## src/rtl/arbitro_registro_pkg.sv

```systemverilog
// ============================================================================
// arbitro_registro_pkg : shared defaults, state encoding and helpers
// Rev 1.0
// ============================================================================
`default_nettype none

package arbitro_registro_pkg;

    localparam int WIDTH_DEF = 12;
    localparam int N_REQ_DEF = 4;
    localparam int HOLD_DEF  = 2;
    localparam int CNT_W     = 8;

    typedef enum logic [1:0] {
        ST_IDLE = 2'd0,
        ST_LOAD = 2'd1,
        ST_HOLD = 2'd2,
        ST_ACK  = 2'd3
    } state_t;

    function automatic int idx_w(input int n);
        return (n > 1) ? $clog2(n) : 1;
    endfunction

endpackage

`default_nettype wire

```

## src/rtl/rr_selector.sv

```systemverilog
// ============================================================================
// rr_selector : combinational round-robin picker, first request at/after ptr
// Rev 1.0
// ============================================================================
`default_nettype none

module rr_selector
    import arbitro_registro_pkg::*;
#(
    parameter int N_REQ = N_REQ_DEF,
    parameter int IDX_W = idx_w(N_REQ_DEF)
) (
    input  logic [N_REQ-1:0] req,
    input  logic [IDX_W-1:0] ptr,
    output logic [N_REQ-1:0] winner,
    output logic [IDX_W-1:0] index,
    output logic             valid
);

    logic [IDX_W:0]   w_sum;
    logic [IDX_W-1:0] w_pos;

    always_comb begin
        winner = '0;
        index  = '0;
        valid  = 1'b0;
        w_sum  = '0;
        w_pos  = '0;
        for (int k = 0; k < N_REQ; k++) begin
            // Offset from ptr, folded back into 0..N_REQ-1
            w_sum = {1'b0, ptr} + (IDX_W+1)'(k);
            if (w_sum >= (IDX_W+1)'(N_REQ)) begin
                w_sum = w_sum - (IDX_W+1)'(N_REQ);
            end
            w_pos = w_sum[IDX_W-1:0];
            if (!valid && req[w_pos]) begin
                winner[w_pos] = 1'b1;
                index         = w_pos;
                valid         = 1'b1;
            end
        end
    end

endmodule

`default_nettype wire

```

## src/rtl/arbitro_registro.sv

```systemverilog
// ============================================================================
// arbitro_registro : round-robin arbiter loading one requester code into a
//                    shared register with LOAD/HOLD/ACK handshake
// Rev 1.0
// ============================================================================
`default_nettype none

module arbitro_registro
    import arbitro_registro_pkg::*;
#(
    parameter int WIDTH       = WIDTH_DEF,
    parameter int N_REQ       = N_REQ_DEF,
    parameter int HOLD_CYCLES = HOLD_DEF
) (
    input  logic                   clk,
    input  logic                   clr,
    input  logic [N_REQ-1:0]       req,
    input  logic [N_REQ*WIDTH-1:0] datos,
    output logic [WIDTH-1:0]       L,
    output logic                   en,
    output logic [N_REQ-1:0]       gnt,
    output logic [N_REQ-1:0]       ack,
    output logic                   busy,
    output logic [CNT_W-1:0]       cnt_cargas
);

    localparam int IDX_W = idx_w(N_REQ);
    localparam int HC_W  = (HOLD_CYCLES > 1) ? $clog2(HOLD_CYCLES) : 1;

    state_t           r_state, w_state;
    logic [IDX_W-1:0] r_ptr, w_ptr;
    logic [IDX_W-1:0] r_win, w_win;
    logic [HC_W-1:0]  r_hold, w_hold;

    logic [WIDTH-1:0] w_l;
    logic             w_en;
    logic [N_REQ-1:0] w_gnt;
    logic [N_REQ-1:0] w_ack;
    logic             w_busy;
    logic [CNT_W-1:0] w_cnt;

    logic [N_REQ-1:0] w_sel_onehot;
    logic [IDX_W-1:0] w_sel_idx;
    logic             w_sel_valid;
    logic [WIDTH-1:0] w_sel_code;

    rr_selector #(
        .N_REQ (N_REQ),
        .IDX_W (IDX_W)
    ) u_sel (
        .req    (req),
        .ptr    (r_ptr),
        .winner (w_sel_onehot),
        .index  (w_sel_idx),
        .valid  (w_sel_valid)
    );

    always_comb begin
        w_sel_code = '0;
        for (int i = 0; i < N_REQ; i++) begin
            if (w_sel_onehot[i]) begin
                w_sel_code = datos[i*WIDTH +: WIDTH];
            end
        end
    end

    always_comb begin
        w_state = r_state;
        w_ptr   = r_ptr;
        w_win   = r_win;
        w_hold  = r_hold;
        w_l     = L;
        w_en    = 1'b0;
        w_gnt   = gnt;
        w_ack   = '0;
        w_cnt   = cnt_cargas;
        case (r_state)
            ST_IDLE: begin
                if (w_sel_valid) begin
                    w_l     = w_sel_code;
                    w_gnt   = w_sel_onehot;
                    w_win   = w_sel_idx;
                    w_en    = 1'b1;
                    w_state = ST_LOAD;
                end
            end
            ST_LOAD: begin
                w_hold  = '0;
                w_state = ST_HOLD;
            end
            ST_HOLD: begin
                if (r_hold == HC_W'(HOLD_CYCLES-1)) begin
                    w_state = ST_ACK;
                    w_ack   = gnt;
                    w_cnt   = cnt_cargas + CNT_W'(1);
                    // Advance past the winner so other pending requesters go first
                    w_ptr   = (r_win == IDX_W'(N_REQ-1)) ? '0 : r_win + IDX_W'(1);
                end else begin
                    w_hold  = r_hold + HC_W'(1);
                end
            end
            ST_ACK: begin
                w_gnt   = '0;
                w_state = ST_IDLE;
            end
            default: w_state = ST_IDLE;
        endcase
        w_busy = (w_state != ST_IDLE);
    end

    always_ff @(posedge clk) begin
        if (clr) begin
            r_state    <= ST_IDLE;
            r_ptr      <= '0;
            r_win      <= '0;
            r_hold     <= '0;
            L          <= '0;
            en         <= 1'b0;
            gnt        <= '0;
            ack        <= '0;
            busy       <= 1'b0;
            cnt_cargas <= '0;
        end else begin
            r_state    <= w_state;
            r_ptr      <= w_ptr;
            r_win      <= w_win;
            r_hold     <= w_hold;
            L          <= w_l;
            en         <= w_en;
            gnt        <= w_gnt;
            ack        <= w_ack;
            busy       <= w_busy;
            cnt_cargas <= w_cnt;
        end
    end

endmodule

`default_nettype wire

```

## config.mk

```make
export PLATFORM = asap7
export DESIGN_NAME = arbitro_registro
export DESIGN_NICKNAME = d
export VERILOG_FILES = /design/src/rtl/arbitro_registro_pkg.sv /design/src/rtl/rr_selector.sv /design/src/rtl/arbitro_registro.sv
export SDC_FILE = /design/constraint.sdc
export NUM_CORES = 1
export LEC_CHECK = 0
export ABC_AREA = 1
export BUFFER_PORTS_ARGS = -buffer_cell BUFx2_ASAP7_75t_R
export CAP_MARGIN = 20
export CORE_MARGIN = 0.5
export CORE_UTILIZATION = 54
export CORNER = TC
export CTS_BUF_LIST = BUFx16f_ASAP7_75t_R
export CTS_CLUSTER_SIZE = 40
export DETAILED_ROUTE_END_ITERATION = 16
export PLACE_DENSITY_LB_ADDON = 0.25
export SLEW_MARGIN = 40
export SYNTH_ARGS = -nofsm -noshare
export SYNTH_HDL_FRONTEND = slang
export SYNTH_SLANG_ARGS = --single-unit
```

## constraint.sdc

```tcl
# times in ps, capacitances in fF
create_clock -name clk -period 370 [get_ports clk]
set_clock_uncertainty 5 [all_clocks]
set_input_delay 0 -clock clk [delete_from_list [all_inputs] [get_ports clk]]
set_output_delay 0 -clock clk [all_outputs]
set_load 2 [all_outputs]
```

==> results of run 1 <==
[metrics by stage]
step	area [sq um]	worst slack [ps]	cells	TNS (ps)	total power, mW
final	50.1	11.9	523	0	0.427
after global routing	50.1	-0.137	523	-0.137	0.438
after CTS	49.7	11.5	520	0	0.425
after detailed placement	45.5	23.0	478	0	0.273
after global placement	45.5	31.0	478	0	0.272
after floorplan	39.1	47.1	343	0	0.249
[worst max-delay path, delay by kind of cell (launching register included)]
family / cells / cell delay, ps
compound gates: 4 / 85
buf+inv: 3 / 68
flops: 1 / 53
simple gates: 5 / 129
[cell usage in the layout (no fill, tap or decap)]
master,count
AOI21x1_ASAP7_75t_R,67
AO32x1_ASAP7_75t_R,1
OAI22x1_ASAP7_75t_R,1
NAND2x2_ASAP7_75t_R,5
DFFHQNx1_ASAP7_75t_R,37
AND2x2_ASAP7_75t_R,6
INVx1_ASAP7_75t_R,84
BUFx3_ASAP7_75t_R,5
BUFx4f_ASAP7_75t_R,1
AO21x1_ASAP7_75t_R,25
BUFx16f_ASAP7_75t_R,5
NOR3x1_ASAP7_75t_R,16
BUFx6f_ASAP7_75t_R,2
OAI21x1_ASAP7_75t_R,6
NOR2x2_ASAP7_75t_R,7
AOI211x1_ASAP7_75t_R,1
OA21x2_ASAP7_75t_R,5
AND3x1_ASAP7_75t_R,15
NOR2x1_ASAP7_75t_R,16
OR4x1_ASAP7_75t_R,1
AND2x4_ASAP7_75t_R,1
OR3x1_ASAP7_75t_R,1
INVx4_ASAP7_75t_R,1
XNOR2x2_ASAP7_75t_R,2
BUFx2_ASAP7_75t_R,117
NAND2x1_ASAP7_75t_R,26
INVx2_ASAP7_75t_R,4
OA211x2_ASAP7_75t_R,2
XOR2x2_ASAP7_75t_R,1
[routing by layer]
metal,global-route usage [%],up-vias
M7,0,-
M6,0,0
M5,2.73,0
M4,1.89,52
M3,22.5,202
M2,24.8,1595
M1,-,1309
[area by class of cell]
| type | instances | area (sq um) |
|---|---|---|
| Timing Repair Buffer | 125 | 9.37 |
| Clock buffer | 5 | 1.60 |
| Tap cell | 62 | 1.81 |
| Inverter | 86 | 3.83 |
| Multi-Input combinational cell | 205 | 22.5 |
| Clock inverter | 3 | 0.160 |
| Sequential cell | 37 | 10.8 |
| Fill cell | 360 | 20.4 |
[worst paths after layout]
kind | start | to | slack, ps
hold reg to reg | gnt[1] | ack[1] | 58
setup reg to reg | r_ptr[0] | L[10] | 12
hold / removal | datos[4] | L[4] | 0.9
setup / recovery | r_ptr[0] | L[10] | 12
[state kept, by name, indices dropped and copies added, names as in the netlist]
register,flops
L,12
ack,4
busy,1
cnt_cargas,8
en,1
gnt,4
r_hold,1
r_ptr,2
r_state,2
r_win,2
[cell families (layout without fill, tap and decap cells)]
family	Yosys count	count (layout)	synth area share [%]
xor+xnor	3	3	1.23
compound gates	108	108	30.4
simple gates	94	94	25.8
flops	37	37	27.6
buf+inv	101	219	15.0
[timing repair]
action                                  4_1_cts  5_1_grt
hold buffers                                 34        0
gates resized for setup                       0        2
endpoints found under the setup margin        0        8
setup buffers                                 0        3
hold endpoints to repair                     12        0
[report_power, final]
part / internal (mW) / switching [mW] / total [mW]
combinational: 0.0595 / 0.0756 / 0.135
clock: 0.0950 / 0.0491 / 0.144
sequential: 0.141 / 0.00682 / 0.147
total: 0.295 / 0.132 / 0.427
==> results summary, run 1 <==
The run finished with clean final reports. The worst hold path passes through 5 cells. The total length of routed M4 wires came out at 70 um. The net count after synthesis came out at 397. The register area share after synthesis came out at 27.6%.

The total leakage power came out at 42.9 nW. After detailed routing, the wire length on M2 is 280 um. Relative to the synthesized area, the layout overhead comes to 28.0%. The number of hold-slack violations in the final timing report was 0. The M3 wire length came out at 370 um. In this run the top signal layer used is M5. The via count of the first global-routing pass is 3011. Sorting the synthesized cells by area gives the leading types as DFFHQNx1_ASAP7_75t_R (28%), AOI21x1_ASAP7_75t_R (20%), INVx1_ASAP7_75t_R (9.3%). The H-tree depth is 2.

The number of top-level pins is 84. At the end of the flow the core is filled with cells to 71.1%. The count of yosys warnings during synthesis came out at 1. The number of iterations in the first detailed-routing pass came out at 3.

The detailed-route wire length is 752 um. TritonCTS built the clock tree. The delay contributed by the slowest stage of the critical path is 53 ps.

After clock tree synthesis, the clock-pin slew on the worst setup and hold paths is 10 ps. In this run the standard cell core region covers 70.5 sq um. The global-route usage over all layers is 10.7%. In this run, the number of DRC markers left after iteration 0 of detailed routing was 40. The async set-reset flop share out of synthesis is 0%. The element type at the critical path start is a flop. The biggest fanout along the worst timing path is 16.

Once the floorplan was initialized, standard cells occupied 55.5% of the core. The cell at the root of the clock tree is BUFx16f_ASAP7_75t_R. The mean post-synth cell area came out at 0.114 sq um.

After detailed routing, the average wire length per cell comes to 1.44 um. DFFHQNx1_ASAP7_75t_R takes more of the synthesized area than any other cell. The final net count came out at 514. No sink is reached through more buffers than the 2 on the longest clock path. The post-synthesis cell area came out at 39.1 sq um. The maximum number of pins on one net before global-route repair came out at 34.

The congestion estimate from routability-driven global placement came to 0.517. The worst supply voltage drop on vdd came out at 2.65 mV. From bottom edge to top edge, the die measures 9.51 um. For this design, the slowest cell found on the critical path is DFFHQNx1_ASAP7_75t_R. The startpoint-to-endpoint class of the critical path is flop to flop. The number of antenna diodes in the final layout is 0. The share of cells above drive strength 1 is 35.6%. The power per cell area is 8510 nW/um^2. In the routed layout, each cell is associated on average with a via count of 6.04. The relative slew slack came out at 61.8%. The signal on the critical path passes through BUFx6f > INVx4 > NOR2x1 > NOR2x2 > NOR2x2 > OAI21x1 > AOI21x1 > NOR2x2 > NAND2x2 > AOI21x1 > AOI21x1 > BUFx2.

The residual DRC count came out at 0. The number of endpoints failing setup at the final stage came out at 0. The total number of clock tree sinks came out at 37. The count of input and output buffers is 83.

The min-delay analysis places its worst path in the category input port to flop. By count the netlist is led by INVx1_ASAP7_75t_R (83), AOI21x1_ASAP7_75t_R (67), DFFHQNx1_ASAP7_75t_R (37). The cell count after synthesis came out at 343. In this run, synthesis produced a sequential element count of 37. At the worst endpoint, the arrival time is 381 ps. The horizontal die dimension came out at 9.51 um. The initialized floorplan defines 31 standard-cell rows. The remaining antenna violation count after routing came out at 0. The final number of max-transition violations is 0.

Summed over its instances, the top area cell type makes up 27.6% of the synthesized netlist area. For the pin with the worst max-slew slack, the measured transition is 122 ps. The clock period could shrink to 358 ps.

Yosys instantiated no cell more often than INVx1_ASAP7_75t_R. The dominant synthesized flop cell is DFFHQNx1_ASAP7_75t_R. The total die area came out at 90.5 sq um. Hold is met by 0.921 ps.

The wire length of the first global-routing pass is 1.24 mm. The number of unique standard cell types used by synthesis came out at 29. STA classifies the critical path endpoint as a flop.

After legalization and detailed placement, the total HPWL measured 562 um. The max-capacitance violation count came out at 0. The latest clock arrival within the worst-skew pair came out at 39 ps. The required time of the worst setup path is 392 ps. Measured in cells, the most critical reg-to-reg path has a length of 12. The TritonCTS buffer count came out at 5. The overall overflow remaining after global route came out at 0. The part of the cycle the worst path needs came out at 96.8%. The maximum frequency from static timing analysis came out at 2790 MHz. The total via count after detailed routing came out at 3158.
No activity file was read; power rests on OpenSTA's default activity.
==> run 2, diff against run 1 <==
--- a/config.mk
+++ b/config.mk
@@ -5,11 +5,10 @@
 export SDC_FILE = /design/constraint.sdc
 export NUM_CORES = 1
 export LEC_CHECK = 0
-export ABC_AREA = 1
 export BUFFER_PORTS_ARGS = -buffer_cell BUFx2_ASAP7_75t_R
 export CAP_MARGIN = 20
 export CORE_MARGIN = 0.5
-export CORE_UTILIZATION = 54
+export CORE_UTILIZATION = 50
 export CORNER = TC
 export CTS_BUF_LIST = BUFx16f_ASAP7_75t_R
 export CTS_CLUSTER_SIZE = 40
==> results summary, run 2 <==
The run finished with clean final reports. The floorplan row count is 27. The hold-critical path depth is 4. After the first detailed-routing iteration, the DRC count stood at 51. In this run the most critical hold path is launched from clr. Of all cell types, the one taking the most synthesized area is DFFHQNx1_ASAP7_75t_R. The number of flip-flops in the largest register is 12. Cells fill 67.3% of the core in the end.

After layout, the minimum clock period comes to 307 ps. The deepest clock path buffer count is 2. In the finished design, the share of the clock period the worst path needs comes to 82.9%.

The biggest fanout along the worst timing path came out at 13. The number of endpoints failing setup at the final stage is 0. The y dimension of the die is 8.59 um. The startpoint-to-endpoint class of the critical path is flop to flop. For this run, the number of Yosys warnings is 1. The number of hold-slack violations in the final timing report is 0.

The number of unique standard cell types used by synthesis is 30. The global-route usage over all layers is 9.84%. The latest clock arrival within the worst-skew pair came out at 39 ps. Setup repair after global routing left no endpoint under its margin. The register bit count reported by yosys is 37.

The cell sitting at the root of the clock tree is a BUFx16f_ASAP7_75t_R. The net count after synthesis came out at 282. Summed over all nets, wire length on M4 after detailed routing comes to 52 um. Summing every instance area after synthesis gives 28.8 sq um.

After legalization and detailed placement, the total HPWL measured 418 um. The cell at the slowest stage of the critical path is DFFHQNx1_ASAP7_75t_R. The area growth from synthesis to layout is 28.1%.

Clock tree synthesis inserted a total of 5 buffers. The H-tree depth is 2. The wire length on M2 is 208 um.

The register with the most flip-flops is L. The share of cells above drive strength 1 is 48.2%. The max-capacitance violation count is 0. The clock-pin slew on the worst setup and hold paths came out at 10 ps. The number of instances in the synthesized netlist came out at 228. The total via count after detailed routing is 2314. The via count of the first global-routing pass came out at 2290. Port buffering added 83 buffers. The fraction of post-synthesis cell area in the top cell type by area came out at 37.5%.

Of all flip-flops after synthesis, the portion carrying an async set or reset was 0%. The arrival time of data at the critical path endpoint is 335 ps. The register area share after synthesis came out at 37.5%. The M3 wire length came out at 282 um. The critical path goes through INVx3 > OAI21x1 > AO32x1 > AO222x2 > OA211x2. The total leakage power came out at 32.5 nW. The number of vias per cell after detailed routing came out at 6.45. The placer's final routability congestion estimate came out at 0.510. The final net count came out at 358. The relative slew slack came out at 60.3%.

The path with the worst hold slack has its endpoint at r_state[0]. The number of top-level pins came out at 84. The mean post-synth cell area came out at 0.126 sq um. The total core area came out at 54.7 sq um. Leaving out fill and tap cells, the most frequent cells in the layout are BUFx2_ASAP7_75t_R (85), DFFHQNx1_ASAP7_75t_R (37), INVx1_ASAP7_75t_R (36), AO21x1_ASAP7_75t_R (32), OA211x2_ASAP7_75t_R (17).

Leaving out fill and tap cells, the most frequent cell in the layout is BUFx2_ASAP7_75t_R. In this run the power density over the cells is 11300 nW/um^2. The CTS tree is built.

In the synthesized netlist, the cells that appear most often are DFFHQNx1_ASAP7_75t_R (37), INVx1_ASAP7_75t_R (33), AO21x1_ASAP7_75t_R (32). The accumulated negative setup slack came out at 0 ps. The total number of clock tree sinks is 37. The tightest min-delay check is of the input port to flop type. The residual DRC count came out at 0.

The delay contributed by the slowest stage of the critical path came out at 93 ps. The destination of the worst register-to-register timing path is L[5]. The die is 8.59 um wide.

The slew at the pin closest to its max-slew limit is 127 ps. The total die area is 73.7 sq um. The average routed wire per standard cell came out at 1.60 um.

The largest registers in the layout are L (12), cnt_cargas (8). The maximum number of pins on one net before global-route repair came out at 32. The worst supply voltage drop on vdd is 3.01 mV. The starting utilization of the core area is 52.6%. The worst setup path is launched from a flop. The startpoint identified for the worst register-to-register timing path is r_ptr[1]. The uppermost layer routed is M5. The cell with the most instances after synthesis is DFFHQNx1_ASAP7_75t_R.

Timing would allow up to 3260 MHz. The detailed-route wire length came out at 573 um. The most used flip-flop cell after synthesis is DFFHQNx1_ASAP7_75t_R. The overall overflow remaining after global route came out at 0.

The wire length of the first global-routing pass is 934 um. The remaining antenna violation count after routing came out at 0. The antenna diode count came out at 0. STA classifies the critical path endpoint as a flop. The required time of the worst setup path came out at 398 ps.

The minimum setup slack among reg-to-reg paths came out at 63 ps. The final number of max-transition violations is 0. Yosys attributes the largest share of cell area to DFFHQNx1_ASAP7_75t_R (38%), AO21x1_ASAP7_75t_R (9.7%), AO222x2_ASAP7_75t_R (7.3%). The post-cts resize count came out at 0. The number of iterations in the first detailed-routing pass came out at 3.

The worst register-to-register path has a depth of 5.
[run 2: kinds of logic after synthesis]
| kind of cell | after synthesis | synth area share [%] |
|---|---|---|
| DFF | 37 | 37.5 |
| and+or+nand+nor | 51 | 16.3 |
| adders and majority gates | 1 | 0.456 |
| AOI/OAI and AO/OA | 82 | 32.3 |
| xor gates and xnor gates | 3 | 1.72 |
| buffers and inverters | 54 | 11.7 |
[run 2: how the worst max path moves through the flow]
stage	from	depth (start not counted)	slack, ps	endpoint
after global placement	r_ptr[1]	5	72	L[6]
after detailed placement	r_ptr[1]	5	66	L[5]
after floorplan	cnt_cargas[0]	5	109	cnt_cargas[7]
after global routing	r_ptr[1]	5	56	L[8]
after CTS	r_ptr[1]	5	65	L[8]
final	r_ptr[1]	5	63	L[5]
[run 2: routing by layer]
layer | global-route usage (%) | vias to the layer above
M7 | 0 | -
M2 | 19.9 | 1164
M4 | 4.18 | 43
M5 | 4.08 | 0
M3 | 19.8 | 161
M1 | - | 946
M6 | 0 | 0
[run 2: stage by stage]
| stage | cell area (sq um) | hold slack, ps | worst slack, ps | power [mW] | cells |
|---|---|---|---|---|---|
| 6_report | 36.8 | 3.96 | 63.3 | 0.416 | 359 |
| 5_1_grt | 36.8 | 6.27 | 55.9 | 0.428 | 359 |
| 2_1_floorplan | 28.8 | -10.3 | 109 | 0.252 | 228 |
| 3_5_place_dp | 34.7 | 14.4 | 66.5 | 0.276 | 347 |
| 4_1_cts | 36.6 | 4.33 | 64.9 | 0.417 | 357 |
| 3_3_place_gp | 34.7 | 14.3 | 71.6 | 0.275 | 347 |
[run 2: critical path, delay by kind of cell (launching register included)]
kind,cells,cell delay [ps]
AO/OA/AOI/OAI,4,167
buffers and inverters,1,31
flip-flops,1,93
[run 2: where the power goes]
group	total (mW)	internal (mW)	switching [mW]	leakage, nW
clock network	0.141	0.0946	0.0469	2.63
registers	0.157	0.146	0.0107	8.26
logic	0.118	0.0639	0.0545	21.6
total	0.416	0.304	0.112	32.5
[run 2: timing repair]
| action | 4_1_cts | 5_1_grt |
|---|---|---|
| endpoints found under the setup margin | 0 | 0 |
| setup buffers | 0 | 0 |
| endpoints found under the hold margin | 5 | 0 |
| hold buffers | 2 | 0 |
[run 2: final cells by class]
class / count / area (sq um)
fill: 314 / 17.9
multi-input combinational: 137 / 14.6
sequential: 37 / 10.8
timing repair buffer: 87 / 6.49
inverter: 36 / 1.63
clock buffer: 5 / 1.60
tap: 54 / 1.57
clock inverter: 3 / 0.131
==> run 3, diff against run 2 <==
==> constraint.sdc (replaced) <==
# times in ps, capacitances in fF
create_clock -name clk -period 300 [get_ports clk]
set_clock_uncertainty 5 [all_clocks]
set_input_delay 0 -clock clk [delete_from_list [all_inputs] [get_ports clk]]
set_output_delay 0 -clock clk [all_outputs]
set_load 2 [all_outputs]
==> results summary, run 3 (same netlist as run 2, synthesis figures left out) <==
The flow ran to the end, and the final reports show no timing, DRC or antenna violations. The number of post-CTS setup repair buffers came out at 0. The final layout contains routed wiring with a total length of 574 um.

Derived from the worst setup path, the maximum achievable clock frequency is 3740 MHz. The initial DRC count came out at 27. Once placement finished, the instance area stood at 35.5 sq um. The type of the tightest min-delay check is input port to flop. The total length of routed M4 wires is 57 um. Leaving out fill and tap cells, the most frequent cell in the layout is BUFx2_ASAP7_75t_R. In the final routing, the length of wire on M2 measures 199 um.

The final number of max-transition violations is 0. After clock tree synthesis, the clock-pin slew on the worst setup and hold paths is 10 ps. The wire length of the first global-routing pass is 958 um.

After detailed routing, the M3 layer carries 284 um of wire. The max-capacitance violation count came out at 0. The overall overflow remaining after global route came out at 0. In the final layout, the registers with the most flip-flops are L (12), cnt_cargas (8). The latest clock arrival within the worst-skew pair came out at 39 ps. The worst pin sits at a relative slew slack of 62.5%. The tree is rooted in a BUFx16f_ASAP7_75t_R. The area growth from synthesis to layout came out at 29.9%.

The clock passes through at most 2 buffers. The antenna diode count came out at 0. The final route contains 2341 vias. STA classifies the critical path startpoint as a flop. Fill cells in the final layout number 303. The number of hold-slack violations in the final timing report came out at 0.

The power per cell area is 13900 nW/um^2. The total core area is 54.7 sq um. STA puts the critical path data arrival time at 297 ps. In the routed layout, each cell is associated on average with a via count of 6.41.

The worst hold path begins at clr. The H-tree depth came out at 2. The total die area is 73.7 sq um.

The CTS tree is built. Setup violations remaining at the end of the flow were counted as 0. The post-cts resize count is 0. Setup repair after global routing left no endpoint under its margin.

The register with the most flip-flops in the final layout is L. The number of flip-flops in the largest register came out at 12. The total number of clock tree sinks came out at 37. The worst supply voltage drop on vdd came out at 4.10 mV. The floorplan row count came out at 27. The sequential standard cell area is 10.8 sq um.

The final net count is 365. The via count of the first global-routing pass was 2285. The number of top-level pins came out at 84. The origin of the critical flop-to-flop path is cnt_cargas[0]. The accumulated negative setup slack is 0 ps.

The global-route usage over all layers came out at 10.0%. In this run the vertical extent of the chip is 8.59 um. Along the worst path, the maximum fanout reaches 5. The required time of the worst setup path is 329 ps. The remaining antenna violation count after routing came out at 0. The starting utilization of the core area is 52.6%. The total leakage power came out at 33.6 nW.

At the end of routability-driven placement, the weighted congestion stood at 0.520. Summed over all nets, the half-perimeter wirelength after detailed placement is 445 um. Input and output buffers added on the ports amount to 83.

The post-route cell area is 37.4 sq um. The final setup slack of the worst path is 32.6 ps. The most critical setup path has its startpoint at cnt_cargas[0]. The top cell types in the final layout, fill and taps aside, are BUFx2_ASAP7_75t_R (85), DFFHQNx1_ASAP7_75t_R (37), INVx1_ASAP7_75t_R (34), AO21x1_ASAP7_75t_R (32), OA211x2_ASAP7_75t_R (17). The time the worst path needs with I/O delays and setup is 267 ps.

The slew at the pin closest to its max-slew limit came out at 120 ps. STA classifies the critical path endpoint as a flop. The completed layout was analyzed and its total power is 0.518 mW. In the final layout, the multi-input gates occupy 14.6 sq um. Prior to clock tree synthesis, the placed netlist has a worst setup slack of 32.3 ps. The post-route netlist has 49.8% of its cells at a drive strength greater than 1. The residual DRC count is 0. The setup path with the least slack is of type flop to flop. The TritonCTS buffer count is 5.

Entering global routing, the biggest net connects 23 pins. The part of the cycle the worst path needs is 89.1%. The number of iterations in the first detailed-routing pass came out at 4. The floorplan step set the die width to 8.59 um.

The average routed wire per standard cell came out at 1.57 um.
## run 3: per-layer routing
metal	global-route usage (%)	share of wire (%)	up-vias
M1	-	-	959
M2	19.7	35	1182
M3	19.9	49	156
M4	4.51	9.9	44
M5	4.66	5.7	0
M6	0	0	0
M7	0	0	-
## run 3: path summary, 6_finish.rpt
kind / slack (ps) / depth (start not counted) / endpoint
max: 33 / 5 / cnt_cargas[7]
min: 4 / 4 / r_state[0]
max reg2reg: 33 / 5 / cnt_cargas[7]
min reg2reg: 55 / 1 / ack[3]
## run 3: repair_timing
item | CTS | global route
hold endpoints to repair | 4 | 0
hold buffers | 2 | 0
setup endpoints to repair | 0 | 0
## run 3: power by group
group / leakage [nW] / internal (mW) / switching, mW
clock network: 2.63 / 0.116 / 0.0573
registers: 8.26 / 0.180 / 0.00985
logic: 22.7 / 0.0829 / 0.0718
total: 33.6 / 0.379 / 0.139
## run 3: area by class of cell
class                      count  area share, %
sequential                    37           28.9
tap                           54           4.21
clock inverter                 2          0.273
inverter                      36           4.37
multi-input combinational    137           39.1
timing repair buffer          94           18.8
clock buffer                   5           4.29
## run 3: metrics by stage
step                      utilization, %  hold WS [ps]  instances
final                               68.3          3.66        365
after global routing                68.3          4.50        365
after CTS                           68.3          3.07        365
after detailed placement            64.9          13.6        356
after global placement              64.9          13.6        356
after floorplan                        -         -10.3        228
## run 3: worst max-delay path, stage by stage (launching register included)
cell and delay (ps):
DFFHQNx1_ASAP7_75t_R 64, OR3x1_ASAP7_75t_R 37, OR5x1_ASAP7_75t_R 62, OR4x1_ASAP7_75t_R 50, XNOR2x1_ASAP7_75t_R 24, AND2x2_ASAP7_75t_R 20
